$ cat src/rtl/mcpu_mem_responder.sv
// Memory-side responder for the 8-bit minimal CPU: 2**AW x DW RAM with a byte-stream program loader.
// Optional stored-parity checking is enabled by defining MEM_PARITY_EN.
module mcpu_mem_responder #(
  parameter int unsigned AW       = 6,
  parameter int unsigned DW       = 8,
  parameter int unsigned LOAD_LEN = 64
) (
  input  logic          clk,
  input  logic          rst,
  input  logic [AW-1:0] cpu_adr,
  input  logic [DW-1:0] cpu_dout,
  output logic [DW-1:0] cpu_din,
  input  logic          cpu_oe_n,
  input  logic          cpu_we_n,
  output logic          cpu_rst_n,
  input  logic          ld_start,
  input  logic          ld_valid,
  input  logic [DW-1:0] ld_data,
  output logic          ld_ready,
  output logic          ld_busy,
  output logic          ld_done,
  input  logic          par_inj,
  output logic          par_err
);

  localparam int unsigned   DEPTH = 2 ** AW;
  localparam logic [AW-1:0] LAST  = AW'(LOAD_LEN - 1);

  typedef enum logic [1:0] {
    ST_IDLE,
    ST_LOAD,
    ST_DONE
  } state_t;

  state_t        state_q, state_d;
  logic [AW-1:0] cnt_q, cnt_d;
  logic          cpu_rst_n_q, cpu_rst_n_d;
  logic [DW-1:0] mem_q [DEPTH];
  logic [DW-1:0] mem_d [DEPTH];

  logic          wr_tog_q, wr_tog_d;
  logic          wr_ack_q, wr_ack_d;
  logic [AW-1:0] wr_adr_q, wr_adr_d;
  logic [DW-1:0] wr_data_q, wr_data_d;

  logic          wr_pend;
  logic          ld_fire;
  logic          fwd_hit;

  // A store is pending while the negedge toggle and posedge acknowledge differ;
  // this lets the two clock edges share wr_pend without a multiply-driven flop.
  assign wr_pend = wr_tog_q ^ wr_ack_q;
  assign fwd_hit = wr_pend && (cpu_adr == wr_adr_q);
  assign cpu_din = fwd_hit ? wr_data_q : mem_q[cpu_adr];

  assign ld_ready  = (state_q == ST_LOAD);
  assign ld_busy   = (state_q != ST_IDLE);
  assign ld_done   = (state_q == ST_DONE);
  assign ld_fire   = ld_ready && ld_valid;
  assign cpu_rst_n = cpu_rst_n_q;

  always_comb begin
    wr_tog_d  = wr_tog_q;
    wr_adr_d  = wr_adr_q;
    wr_data_d = wr_data_q;
    if (state_q == ST_IDLE && !cpu_we_n) begin
      wr_tog_d  = ~wr_tog_q;
      wr_adr_d  = cpu_adr;
      wr_data_d = cpu_dout;
    end
  end

  always_ff @(negedge clk or negedge rst) begin
    if (!rst) begin
      wr_tog_q  <= 1'b0;
      wr_adr_q  <= '0;
      wr_data_q <= '0;
    end else begin
      wr_tog_q  <= wr_tog_d;
      wr_adr_q  <= wr_adr_d;
      wr_data_q <= wr_data_d;
    end
  end

  always_comb begin
    state_d = state_q;
    cnt_d   = cnt_q;
    unique case (state_q)
      ST_IDLE: begin
        if (ld_start) begin
          state_d = ST_LOAD;
          cnt_d   = '0;
        end
      end
      ST_LOAD: begin
        if (ld_valid) begin
          if (cnt_q == LAST) begin
            state_d = ST_DONE;
          end else begin
            cnt_d = cnt_q + 1'b1;
          end
        end
      end
      ST_DONE: state_d = ST_IDLE;
      default: state_d = ST_IDLE;
    endcase
    cpu_rst_n_d = (state_d == ST_IDLE);
    wr_ack_d    = wr_tog_q;
  end

  always_comb begin
    mem_d = mem_q;
    if (wr_pend) begin
      mem_d[wr_adr_q] = wr_data_q;
    end
    if (ld_fire) begin
      mem_d[cnt_q] = ld_data;
    end
  end

  always_ff @(posedge clk or negedge rst) begin
    if (!rst) begin
      state_q     <= ST_IDLE;
      cnt_q       <= '0;
      cpu_rst_n_q <= 1'b0;
      wr_ack_q    <= 1'b0;
      mem_q       <= '{default: '0};
    end else begin
      state_q     <= state_d;
      cnt_q       <= cnt_d;
      cpu_rst_n_q <= cpu_rst_n_d;
      wr_ack_q    <= wr_ack_d;
      mem_q       <= mem_d;
    end
  end

`ifdef MEM_PARITY_EN
  logic [DEPTH-1:0] par_q, par_d;
  logic             par_err_q, par_err_d;
  logic             unused_oe;

  assign unused_oe = cpu_oe_n;
  assign par_err   = par_err_q;

  always_comb begin
    par_d = par_q;
    if (wr_pend) begin
      par_d[wr_adr_q] = (^wr_data_q) ^ par_inj;
    end
    if (ld_fire) begin
      par_d[cnt_q] = (^ld_data) ^ par_inj;
    end
    par_err_d = par_err_q;
    // Forwarded store data has not reached the array yet, so it is treated as good.
    if (cpu_rst_n_q && !fwd_hit && ((^mem_q[cpu_adr]) != par_q[cpu_adr])) begin
      par_err_d = 1'b1;
    end
    if (state_q == ST_IDLE && state_d == ST_LOAD) begin
      par_err_d = 1'b0;
    end
  end

  always_ff @(posedge clk or negedge rst) begin
    if (!rst) begin
      par_q     <= '0;
      par_err_q <= 1'b0;
    end else begin
      par_q     <= par_d;
      par_err_q <= par_err_d;
    end
  end
`else
  logic unused_in;

  assign unused_in = cpu_oe_n ^ par_inj;
  assign par_err   = 1'b0;
`endif

endmodule

$ cat config.mk
export PLATFORM = ihp-sg13g2
export DESIGN_NAME = mcpu_mem_responder
export DESIGN_NICKNAME = d
export VERILOG_FILES = /design/src/rtl/mcpu_mem_responder.sv
export SDC_FILE = /design/constraint.sdc
export NUM_CORES = 1
export LEC_CHECK = 0
export BUFFER_PORTS_ARGS = -buffer_cell sg13g2_buf_4
export CORE_MARGIN = 25
export CORE_UTILIZATION = 25
export CTS_CLUSTER_DIAMETER = 80
export CTS_CLUSTER_SIZE = 5
export DETAILED_ROUTE_END_ITERATION = 7
export GPL_TIMING_DRIVEN = 0
export SLEW_MARGIN = 0
export SYNTH_ARGS = -nofsm -noshare
export SYNTH_HDL_FRONTEND = slang
export SYNTH_SLANG_ARGS = --single-unit
export TNS_END_PERCENT = 100
$ cat constraint.sdc
create_clock -name clk -period 5.37 [get_ports clk]
set_clock_uncertainty 0.1 [all_clocks]
set_input_delay 1.074 -clock clk [delete_from_list [all_inputs] [get_ports clk]]
set_output_delay 1.074 -clock clk [all_outputs]
set_load 0.01 [all_outputs]
Word level (Yosys, flattened, before mapping)
Cells that the tools add are included.

Register bits: 537. Word-level logic and storage cells: 120. Output and inout bits: 13. Input bits: 29.

Magnitude comparators: 5. Add/sub/neg operators: 1. Multiplexer cells: 20. Reduce and logical (&&, ||, !) cells: 11. Eq/ne operators: 7. Bitwise gates (word level): 5.

Operators by type and width (count): bitwise mux 512 bit (2); 2-to-1 mux 512 bit (2); demux 8 bit (select 6 bit) (2); binary-select mux 8 bit (select 6 bit) (1); 2-to-1 mux 8 bit (5); greater-or-equal comparator 7 bit, second input constant (3); NOT 6 -> 7 bit (3); 2-to-1 mux 6 bit (3); less-than comparator 7 x 1 -> 1 bit, second input constant (2); one-hot mux 6 bit (2 select lines) (1); adder 6 x 1 -> 6 bit, second input constant (1); == test 6 bit (1); == test 6 bit, second input constant (1); 2-to-1 mux 2 bit (3); != test 2 bit, second input constant (3); logical AND 1 bit (5); logical NOT 2 bit (2); one-hot mux 2 bit (2 select lines) (1); AND reduction 4 bit (1); nonzero test 2 bit (2); == test 2 x 1 -> 1 bit, second input constant (1); == test 2 bit, second input constant (1); logical NOT 1 bit (1); NOT 1 bit (1); XOR 1 bit (1).

Logic depth before layout (Yosys ltp)
Gate-level depths: netlist of the first run.

Depth in word-level cells: 9. Gate-level depth with buffers: 11. Gate-level depth less buffers: 6.

==> results of run 1 <==
## sequential cells by signal (all words and copies together), names as in the netlist
name,flops
mem_q,512
wr_data_q,8
cnt_q,6
wr_adr_q,6
state_q,2
cpu_rst_n,1
wr_ack_d,1
wr_ack_q,1
## routing by layer
metal,vias up,share of wire [%],global-route usage (%)
Metal5,-,1.9,0.446
Metal4,222,11,1.99
Metal3,1876,46,15.3
Metal2,13218,41,19.4
Metal1,11308,-,-
## power breakdown
part / internal (mW) / total, mW / switching (mW)
combinational: 2.30 / 4.74 / 2.44
sequential: 7.67 / 8.39 / 0.721
clock: 3.51 / 5.07 / 1.56
total: 13.5 / 18.2 / 4.72
## through the flow
step	area (sq um)	hold slack, ps	setup slack [ps]	TNS [ps]
after floorplan	58100	171	451	0
after global placement	58500	181	-2410	-36450
after detailed placement	60700	192	-1050	-7100
after CTS	67100	243	-389	-2600
after global routing	67100	268	-477	-3310
final	67100	248	-336	-2390
## Yosys cell counts (23+ instances only)
| master | n | area share, % |
|---|---|---|
| nand3_1 | 25 | 0.39 |
| buf_8 | 30 | 1.2 |
| a21oi_1 | 115 | 1.8 |
| o21ai_1 | 133 | 2.1 |
| mux4_1 | 122 | 8.0 |
| buf_4 | 83 | 2.1 |
| nand2_1 | 185 | 2.3 |
| buf_1 | 141 | 1.8 |
| dfrbpq_1 | 537 | 45 |
| nor2b_1 | 108 | 1.7 |
| mux2_1 | 860 | 27 |
| nor2_1 | 116 | 1.4 |
| buf_2 | 131 | 2.0 |
| nand2b_1 | 23 | 0.36 |
## worst max-delay path: cells and delay by family, from the launching register on
family | cells | cell delay [ps]
XOR/XNOR | 1 | 110
AND/OR/NAND/NOR | 5 | 660
flip-flops | 1 | 220
buffers and inverters | 5 | 490
## final timing paths
path | start | endpoint | slack, ps | depth (start not counted)
setup / recovery | wr_adr_q[2] | cpu_din[7] | -340 | 11
max in group asynchronous | rst | wr_adr_q[2] | 280 | 6
min in group asynchronous | rst | mem_q[494] | 1410 | 3
hold reg to reg | cnt_q[3] | cnt_q[3] | 250 | 2
hold / removal | cnt_q[3] | cnt_q[3] | 250 | 2
setup reg to reg | wr_data_q[3] | mem_q[243] | 630 | 7
## kinds of logic after synthesis
family                 Yosys count  synth area share [%]
AND/OR/NAND/NOR                558                  7.99
AO/OA/AOI/OAI                  277                  4.48
other                            1                0.0125
XOR/XNOR                         8                 0.200
flip-flops                     537                  45.2
buffers and inverters          400                  7.24
multiplexers                   982                  34.8
## timing repair
item	CTS	global route
setup endpoints to repair	12	8
setup buffers	23	2
pin swaps	8	2
gates resized for setup	79	4
hold buffers	0	0
## layout make-up
| cell class | count | area share [%] |
|---|---|---|
| clock buffers | 139 | 8.83 |
| multi-input cells | 1825 | 41.2 |
| tie cells | 1 | 0.0108 |
| plain buffers | 370 | 5.97 |
| inverters | 14 | 0.122 |
| repair buffers | 347 | 4.43 |
| clock inverters | 20 | 0.170 |
| flip-flops and latches | 537 | 39.2 |
==> qor.yml, run 1 <==
outcome:
  outcome: "finished, violations left"
  violations: "fanout limit, setup timing"
finish:
  fill_cells: 14824
  seqCellArea_sq_um: 26300
  syn2layout_area_growth_pct: 15.4
  diodes: 0
  layoutNonFillerInstCount: 3253
  final_common_cell: "mux2_1"
  fin_util_pct: 29.0
  final_cell_mix: "mux2_1 (856), dfrbpq_1 (531), buf_1 (430)"
  fin_nets: 3266
  drive_gt1_share_pct: 14.2
  multi_input_area_sq_um: 27700
synthesis:
  syn_inst: 2763
  syn_area_per_cell_sq_um: 21.0
  synth_warnings: 1
  ys_ff_latch: 537
  yosysUniqueCellTypes: 35
  synth_area_sq_um: 58100
  synthFlopType: "dfrbpq_1"
  yosysSeqAreaShare_pct: 45.2
  synth_nets: 2792
floorplanning:
  dieWidth_um: 532
  die-area_sq_um: 283000
  fp-row-count: 127
  taps: 0
  ios: 42
  die_h_um: 532
  coreArea_sq_um: 231000
  initial_utilization_pct: 25.2
drt:
  wl_metal4_mm: 23.2
  drt-metal2-wl_mm: 84.5
  wl_metal3_mm: 94.1
  postRouteAntennaNets: 0
  drtIter0Drc: 2907
  routedWlPerCell_um: 63.3
  dr_total_vias: 26624
  drt_wl_total_mm: 206
  vias_per_cell: 8.18
  post-route-drc-count: 0
  drt-pass1-iter-count: 5
grt:
  grt_pass1_vias: 25768
  antenna_found_initial: 2
  grt_pass1_wl_mm: 270
  grt_max_degree: 17
  gr-total-overflow: 0
  grt_usage_pct: 9.17
setup_path:
  cp_cell_sequence: "buf_8 -> xnor2_1 -> nand2_2 -> buf_1 -> buf_1 -> buf_1 -> nor4_2 -> nor3_2 -> nand3_1 -> nand3_1 -> buf_4"
  setup.worst_path.end_class: "output pin"
  arrival_ps: 4530
  worstPathRequired_ps: 4200
  cpMostUsedCell: "buf_1"
  slowest_stage: "nand3_1"
  critPathKind: "flip-flop to output pin"
  max_stage_delay_ps: 280
  path_max_fanout: 3
  start_kind: "flip-flop"
clock_tree:
  insertion_delay_ps: 390
  clkTransAtPathRegs_ps: 20
  cts_sinks: 537
  cts_htree_levels: 4
  cts_tree: "built"
  cts_buffer_depth: 3
  cts_root_buf: "buf_16"
  cts_made_buffers: 126
placement:
  port_buffers: 24
  dp_cells: 3088
  gp_congestion: 0.592
  post-dp-hpwl_mm: 159
timing:
  finalMaxSlewViolations: 0
  slew_headroom_pct: 69.0
  tightest_slew_ps: 777
  fin_ws_ps: -336
  rsz0062_at_grt: "yes"
  finalHoldViolCount: 0
  finalSetupViolations: 11
  fanout_violations: 1
power:
  power.density_nw_per_um2: 271
  p_total_mw: 18.2
  leakage_nw: 10800
  ir_worst_vdd_v: 0.00362
job:
  maxCapViolCount: 0
worst_hold_path:
  hold_path_class: "flip-flop to flip-flop"
Power figures use the tool's default switching activity.
==> inputs of run 2 (changes only) <==
ABC_AREA = 1   (was unset)
clock period = 4.8 ns   (was 5.37 ns; I/O delays follow)
==> qor.yml, run 2 <==
timing:
  finalSetupViolations: 10  # -1
  whs_ps: 185  # -63.0 ps
  tightest_slew_ps: 627  # -150 ps
  finalHoldViolCount: 0  # unchanged
  max_clock_freq_ghz: 0.199
  fin_ws_ps: -231  # +105 ps
  finalMaxSlewViolations: 0  # unchanged
  finalCritPeriodShare_pct: 105
  rsz0062_at_grt: "yes"
  fin_crit_ps: 5030
  slew_headroom_pct: 75.0  # +6.0 points
  fanout_violations: 3  # +2
floorplanning:
  initial_utilization_pct: 25.2  # about the same
  die_h_um: 548  # +2.9%
  dieWidth_um: 548  # +2.9%
  coreArea_sq_um: 246000  # +6.5%
  fp-row-count: 131  # +3.1%
  die-area_sq_um: 300000  # +5.9%
  ios: 42  # unchanged
  taps: 0  # unchanged
job:
  maxCapViolCount: 0  # unchanged
worst_hold_path:
  hold_path_class: "flip-flop to flip-flop"
synthesis:
  synth_nets: 4631  # +66%
  yosysTopAreaCellShare_pct: 42.5  # -2.8 points
  synth_compound_area_share_pct: 3.79  # -0.70 points
  synth_comb_area_leader: "simple AND/OR/NAND/NOR gates"
  synth_xor_area_share_pct: 0.187  # -0.012 points
  synthTopCellsByArea: "dfrbpq_1 (42%), nand3_1 (17%), nand2_1 (17%)"
  yosys.area.top_type: "dfrbpq_1"
  yosys.area_share.simple_pct: 41.1  # +33 points
  yosysUniqueCellTypes: 32  # -8.6%
  ys_ff_latch: 537  # unchanged
  syn_inst: 4602  # +67%
  synth_mux_area_share_pct: 0.234  # -35 points
  synth_area_sq_um: 62000  # +6.6%
  synth_warnings: 1  # unchanged
  yosysSeqAreaShare_pct: 42.5  # -2.8 points
  syn_area_per_cell_sq_um: 13.5  # -36%
  synthFlopType: "dfrbpq_1"
  synthTopCellsByCount: "nand2_1 (1415), nand3_1 (1194), dfrbpq_1 (537), inv_1 (181), buf_4 (171)"
  synth_most_common_cell: "nand2_1"
drt:
  drt-pass1-iter-count: 6  # +1
  drt_wl_total_mm: 266  # +29%
  drtIter0Drc: 4802  # +65%
  postRouteAntennaNets: 0  # unchanged
  dr_total_vias: 38919  # +46%
  routedWlPerCell_um: 50.6  # -20%
  vias_per_cell: 7.41  # -9.5%
  post-route-drc-count: 0  # unchanged
finish:
  fin_nets: 5268  # +61%
  multi_input_area_sq_um: 28200  # +1.8%
  syn2layout_area_growth_pct: 16.6
  final_common_cell: "nand2_1"
  largest-register: "mem_q"
  fill_cells: 16567  # +12%
  seqCellArea_sq_um: 26300  # about the same
  final_cell_mix: "nand2_1 (1400), nand3_1 (1194), buf_1 (588)"
  largest_reg_flops: 512  # unchanged
  reg_top3: "mem_q x512, wr_data_q x8"
  layoutNonFillerInstCount: 5253  # +61%
  drive_gt1_share_pct: 13.2  # -0.99 points
power:
  ir_worst_vdd_v: 0.0129  # +250%
  power.density_nw_per_um2: 279  # +2.8%
  leakage_nw: 11300  # +4.9%
  p_total_mw: 20.1  # +11%
setup_path:
  arrival_ps: 3970  # -560 ps
  path_max_fanout: 9  # +6
  max_stage_delay_ps: 470  # +190 ps
  cpMostUsedCell: "nand3_1"
  start_kind: "input pin"
  slowest_stage: "buf_1"
  critPathKind: "input pin to output pin"
  path_delay_family: "buffers and inverters"
  setup.worst_path.end_class: "output pin"
  worstPathRequired_ps: 3740  # -460 ps
  critPathBufInv: 8  # +3
  cp_cell_sequence: "buf_4 -> buf_2 -> buf_1 -> buf_4 -> buf_1 -> buf_2 -> buf_1 -> nand3_1 -> nand3_1 -> nand3_1 -> nand3_1 -> nand3_1 -> nand2_1 -> nand2_1 -> nand2_2 -> buf_4"
clock_tree:
  insertion_delay_ps: 390  # about the same
  cts_buffer_depth: 3  # unchanged
  clkTransAtPathRegs_ps: 20  # about the same
  cts_made_buffers: 125  # -0.79%
  cts_htree_levels: 4  # unchanged
  cts_sinks: 537  # unchanged
  cts_root_buf: "buf_16"
  cts_hold_buf: 0  # unchanged
  cts_tree: "built"
grt:
  grt_pass1_wl_mm: 351  # +30%
  gr-total-overflow: 0  # unchanged
  grt_usage_pct: 11.0  # +1.9 points
  grt_pass1_vias: 35338  # +37%
  antenna_found_initial: 2  # unchanged
  grt_max_degree: 17  # unchanged
placement:
  gp_congestion: 0.608  # +2.7%
  post-dp-hpwl_mm: 203  # +27%
  dp_cells: 5108  # +65%
  port_buffers: 25  # +4.2%
outcome:
  violations: "fanout limit, setup timing"
  outcome: "finished, violations left"
[run 2: changes by cell type in the layout (fill, tap and decap cells not counted), sizes merged, moves of 36 or more]
cell | before | now
inv | 34 | 281
mux2 | 860 | 8
nand3 | 25 | 1194
mux4 | 122 | 0
nand2b | 24 | 159
nor2b | 110 | 11
buf | 856 | 1083
nand3b | 2 | 38
nand2 | 190 | 1445
o21ai | 133 | 97
nor2 | 119 | 197
[run 2: cells by family (layout without fill, tap and decap cells)]
| logic type | count (synthesis) | after routing |
|---|---|---|
| AND/OR/NAND/NOR | 3091 | 3091 |
| buffers and inverters | 716 | 1364 |
| flip-flops | 537 | 537 |
| AO/OA/AOI/OAI | 241 | 241 |
| XOR/XNOR | 8 | 8 |
| multiplexers | 8 | 8 |
| other | 1 | 4 |
[run 2: path summary, 6_finish.rpt]
| check | startpoint | to | slack (ps) | depth (start not counted) |
|---|---|---|---|---|
| worst min register to register | wr_ack_d | wr_ack_d | 190 | 1 |
| min in group asynchronous | rst | mem_q[494] | 1240 | 3 |
| worst max register to register | wr_adr_q[4] | mem_q[102] | 370 | 11 |
| max in group asynchronous | rst | wr_ack_d | 20 | 6 |
| worst max-delay path | cpu_adr[0] | cpu_din[6] | -230 | 16 |
| worst min-delay path | wr_ack_d | wr_ack_d | 190 | 1 |
[run 2: repair_timing]
item,CTS,global route
pin swaps,7,11
setup buffers,5,1
endpoints found under the hold margin,0,0
setup endpoints to repair,10,9
gates resized for setup,96,13
[run 2: per-stage QoR]
step                      area, sq um  worst slack, ps  TNS, ps  util, %
after floorplan                 62000              491        0        -
after global placement          62300            -2750  -101430     25.3
after detailed placement        65800             -694    -8940     26.7
after CTS                       72200             -172    -1230     29.3
after global routing            72300             -218    -1350     29.3
final                           72300             -231     -991     29.3
[run 2: final cells by class]
type,instances,share of cell area [%]
clock inverter,17,0.131
clock buffer,136,8.17
tie,1,0.0100
buffer,435,7.80
inverter,264,2.57
timing repair buffer,512,5.90
sequential,537,36.4
antenna,3,0.0226
multi-input combinational,3348,39.0
[run 2: metal layers]
layer   track usage (%)  wire length (um)
Metal4             3.47             42900
Metal5             1.07             10300
Metal2             21.9             93900
Metal3             18.2            119000
[run 2: where the power goes]
| part | total (mW) | internal [mW] | switching (mW) |
|---|---|---|---|
| Clock | 5.71 | 3.91 | 1.79 |
| Sequential | 9.27 | 8.48 | 0.786 |
| Combinational | 5.16 | 1.70 | 3.46 |
| Total | 20.1 | 14.1 | 6.04 |
==> inputs of run 3 (changes only) <==
--- a/config.mk
+++ b/config.mk
@@ -14,4 +14,5 @@
 export DETAILED_ROUTE_END_ITERATION = 7
 export GPL_TIMING_DRIVEN = 0
+export HOLD_SLACK_MARGIN = 0.05
 export SLEW_MARGIN = 0
 export SYNTH_ARGS = -nofsm -noshare
==> constraint.sdc (replaced) <==
create_clock -name clk -period 4.8 [get_ports clk]
set_clock_uncertainty 0.1 [all_clocks]
set_input_delay 0.48 -clock clk [delete_from_list [all_inputs] [get_ports clk]]
set_output_delay 0.48 -clock clk [all_outputs]
set_load 0.01 [all_outputs]
==> qor.yml, run 3 (synthesis results as in run 2) <==
floorplanning:
  die_h_um: 548  # unchanged
  fp-row-count: 131  # unchanged
  ios: 42  # unchanged
  coreArea_sq_um: 246000  # unchanged
  dieWidth_um: 548  # unchanged
  initial_utilization_pct: 25.2  # unchanged
  die-area_sq_um: 300000  # unchanged
  taps: 0  # unchanged
finish:
  fin_util_pct: 29.2  # -0.11 points
  final_cell_mix: "nand2_1 (1413), nand3_1 (1194), buf_1 (599)"
  drive_gt1_share_pct: 12.7  # -0.52 points
  fill_cells: 16582  # +0.091%
  final_common_cell: "nand2_1"
  fin_area_sq_um: 72000  # -0.38%
  layoutNonFillerInstCount: 5261  # +0.15%
  fin_nets: 5277  # +0.17%
  syn2layout_area_growth_pct: 16.2
  largest_reg_flops: 512  # unchanged
  largest-register: "mem_q"
  reg_top3: "mem_q x512, wr_data_q x8"
power:
  p_switching_mw: 6.02  # -0.34%
  swShare_pct: 30.0  # +0.033 points
  internal_power_mw: 14.0  # -0.50%
  power.density_nw_per_um2: 279  # about the same
  leakage_nw: 11300  # about the same
  clkPwrFrac_pct: 28.5  # about the same
  pwr-share-comb_pct: 25.5  # about the same
  ir_worst_vdd_v: 0.0127  # -1.0%
  seq_power_share_pct: 46.0  # about the same
timing:
  slew_headroom_pct: 73.2  # -1.8 points
  tightest_slew_ps: 673  # +46.3 ps
  rsz0062_at_grt: "no"
  fanout_violations: 2  # -1
  fin_setup_tns_ps: 0  # +991 ps
  finalSetupViolations: 0  # -10
  whs_ps: 200  # +15.1 ps
  finalMaxSlewViolations: 0  # unchanged
  finalHoldViolCount: 0  # unchanged
drt:
  dr_total_vias: 38861  # -0.15%
  drt-pass1-iter-count: 7  # +1
  postRouteAntennaNets: 0  # unchanged
  vias_per_cell: 7.39  # -0.30%
  drtIter0Drc: 4771  # -0.65%
  post-route-drc-count: 0  # unchanged
  drt_wl_total_mm: 266  # about the same
  routedWlPerCell_um: 50.5  # -0.19%
outcome:
  violations: "fanout limit"
  outcome: "finished, violations left"
placement:
  gp_congestion: 0.608  # unchanged
  post-dp-hpwl_mm: 203  # unchanged
  place_area_sq_um: 65800  # unchanged
  port_buffers: 25  # unchanged
  dp_cells: 5108  # unchanged
clock_tree:
  cts_htree_levels: 4  # unchanged
  cts_root_buf: "buf_16"
  cts_made_buffers: 125  # unchanged
  clkTransAtPathRegs_ps: 20  # about the same
  insertion_delay_ps: 380  # about the same
  cts_sinks: 537  # unchanged
  cts_buffer_depth: 3  # unchanged
  cts_hold_buf: 0  # unchanged
  cts_tree: "built"
job:
  maxCapViolCount: 0  # unchanged
setup_path:
  arrival_ps: 4120  # +150 ps
  critPathKind: "flip-flop to output pin"
  worstPathRequired_ps: 4220  # +480 ps
  path_max_fanout: 8  # -1
  start_kind: "flip-flop"
  setup.worst_path.end_class: "output pin"
grt:
  gr-total-overflow: 0  # unchanged
  grt_usage_pct: 11.0  # about the same
  grt_max_degree: 17  # unchanged
  grt_pass1_wl_mm: 351  # about the same
  antenna_found_initial: 1  # -1
  grt_pass1_vias: 35413  # +0.21%
worst_hold_path:
  hold_path_class: "flip-flop to flip-flop"
run 3: cell count changes in the layout (fill, tap and decap cells not counted), sizes merged:
| cell | change |
|---|---|
| antennanp | -1 |
| buf | +9 |
run 3: metal layers:
layer   wire length, um  GRT usage [%]  vias up
Metal5            10300           1.10        -
Metal3           118000           18.1     3606
Metal4            43100           3.44      551
Metal1                -              -    16709
Metal2            94200           21.9    17995
run 3: repair_timing:
action,CTS,global route
gates resized for setup,42,6
pin swaps,0,1
setup endpoints to repair,8,8
setup buffers,0,1
run 3: stage by stage:
step                      worst slack (ps)  power (mW)
after CTS                            0.413        19.7
after detailed placement              -214        14.0
after floorplan                        971        11.5
after global placement               -2270        13.7
after global routing                  7.00        20.5
final                                  105        20.1
run 3: critical path: stages, from the launching register on:
cell	delay [ps]
dfrbpq_1	170
buf_1	240
buf_8	200
buf_2	150
buf_2	220
nand2_1	90
nand2_1	120
buf_4	130
run 3: worst paths after layout:
kind	depth (start not counted)	slack, ps	to	from
max	7	100	cpu_din[6]	wr_data_q[6]
min	1	200	wr_ack_d	wr_ack_d
max reg2reg	12	460	mem_q[201]	wr_adr_q[5]
min reg2reg	1	200	wr_ack_d	wr_ack_d
max in group asynchronous	6	480	wr_ack_d	rst
min in group asynchronous	3	800	mem_q[494]	rst
run 3: area by class of cell:
class,count,area [sq um],share of cell area (%)
tie cells,1,7.26,0.0101
inverters,264,1850,2.57
flip-flops and latches,537,26300,36.5
multi-input cells,3348,28100,39.0
diodes,2,10.9,0.0151
repair buffers,507,4020,5.58
clock inverters,17,94.3,0.131
plain buffers,449,5690,7.91
clock buffers,136,5900,8.20
run 3: power by group through the flow:
stage,Sequential [mW],Clock [mW],Combinational [mW]
global route,9.29,5.83,5.34
floorplan,8.86,0.0142,2.64
global placement,9.27,0.0142,4.43
detailed placement,9.20,0.0142,4.81
CTS,9.17,5.63,4.89
finish,9.21,5.72,5.12
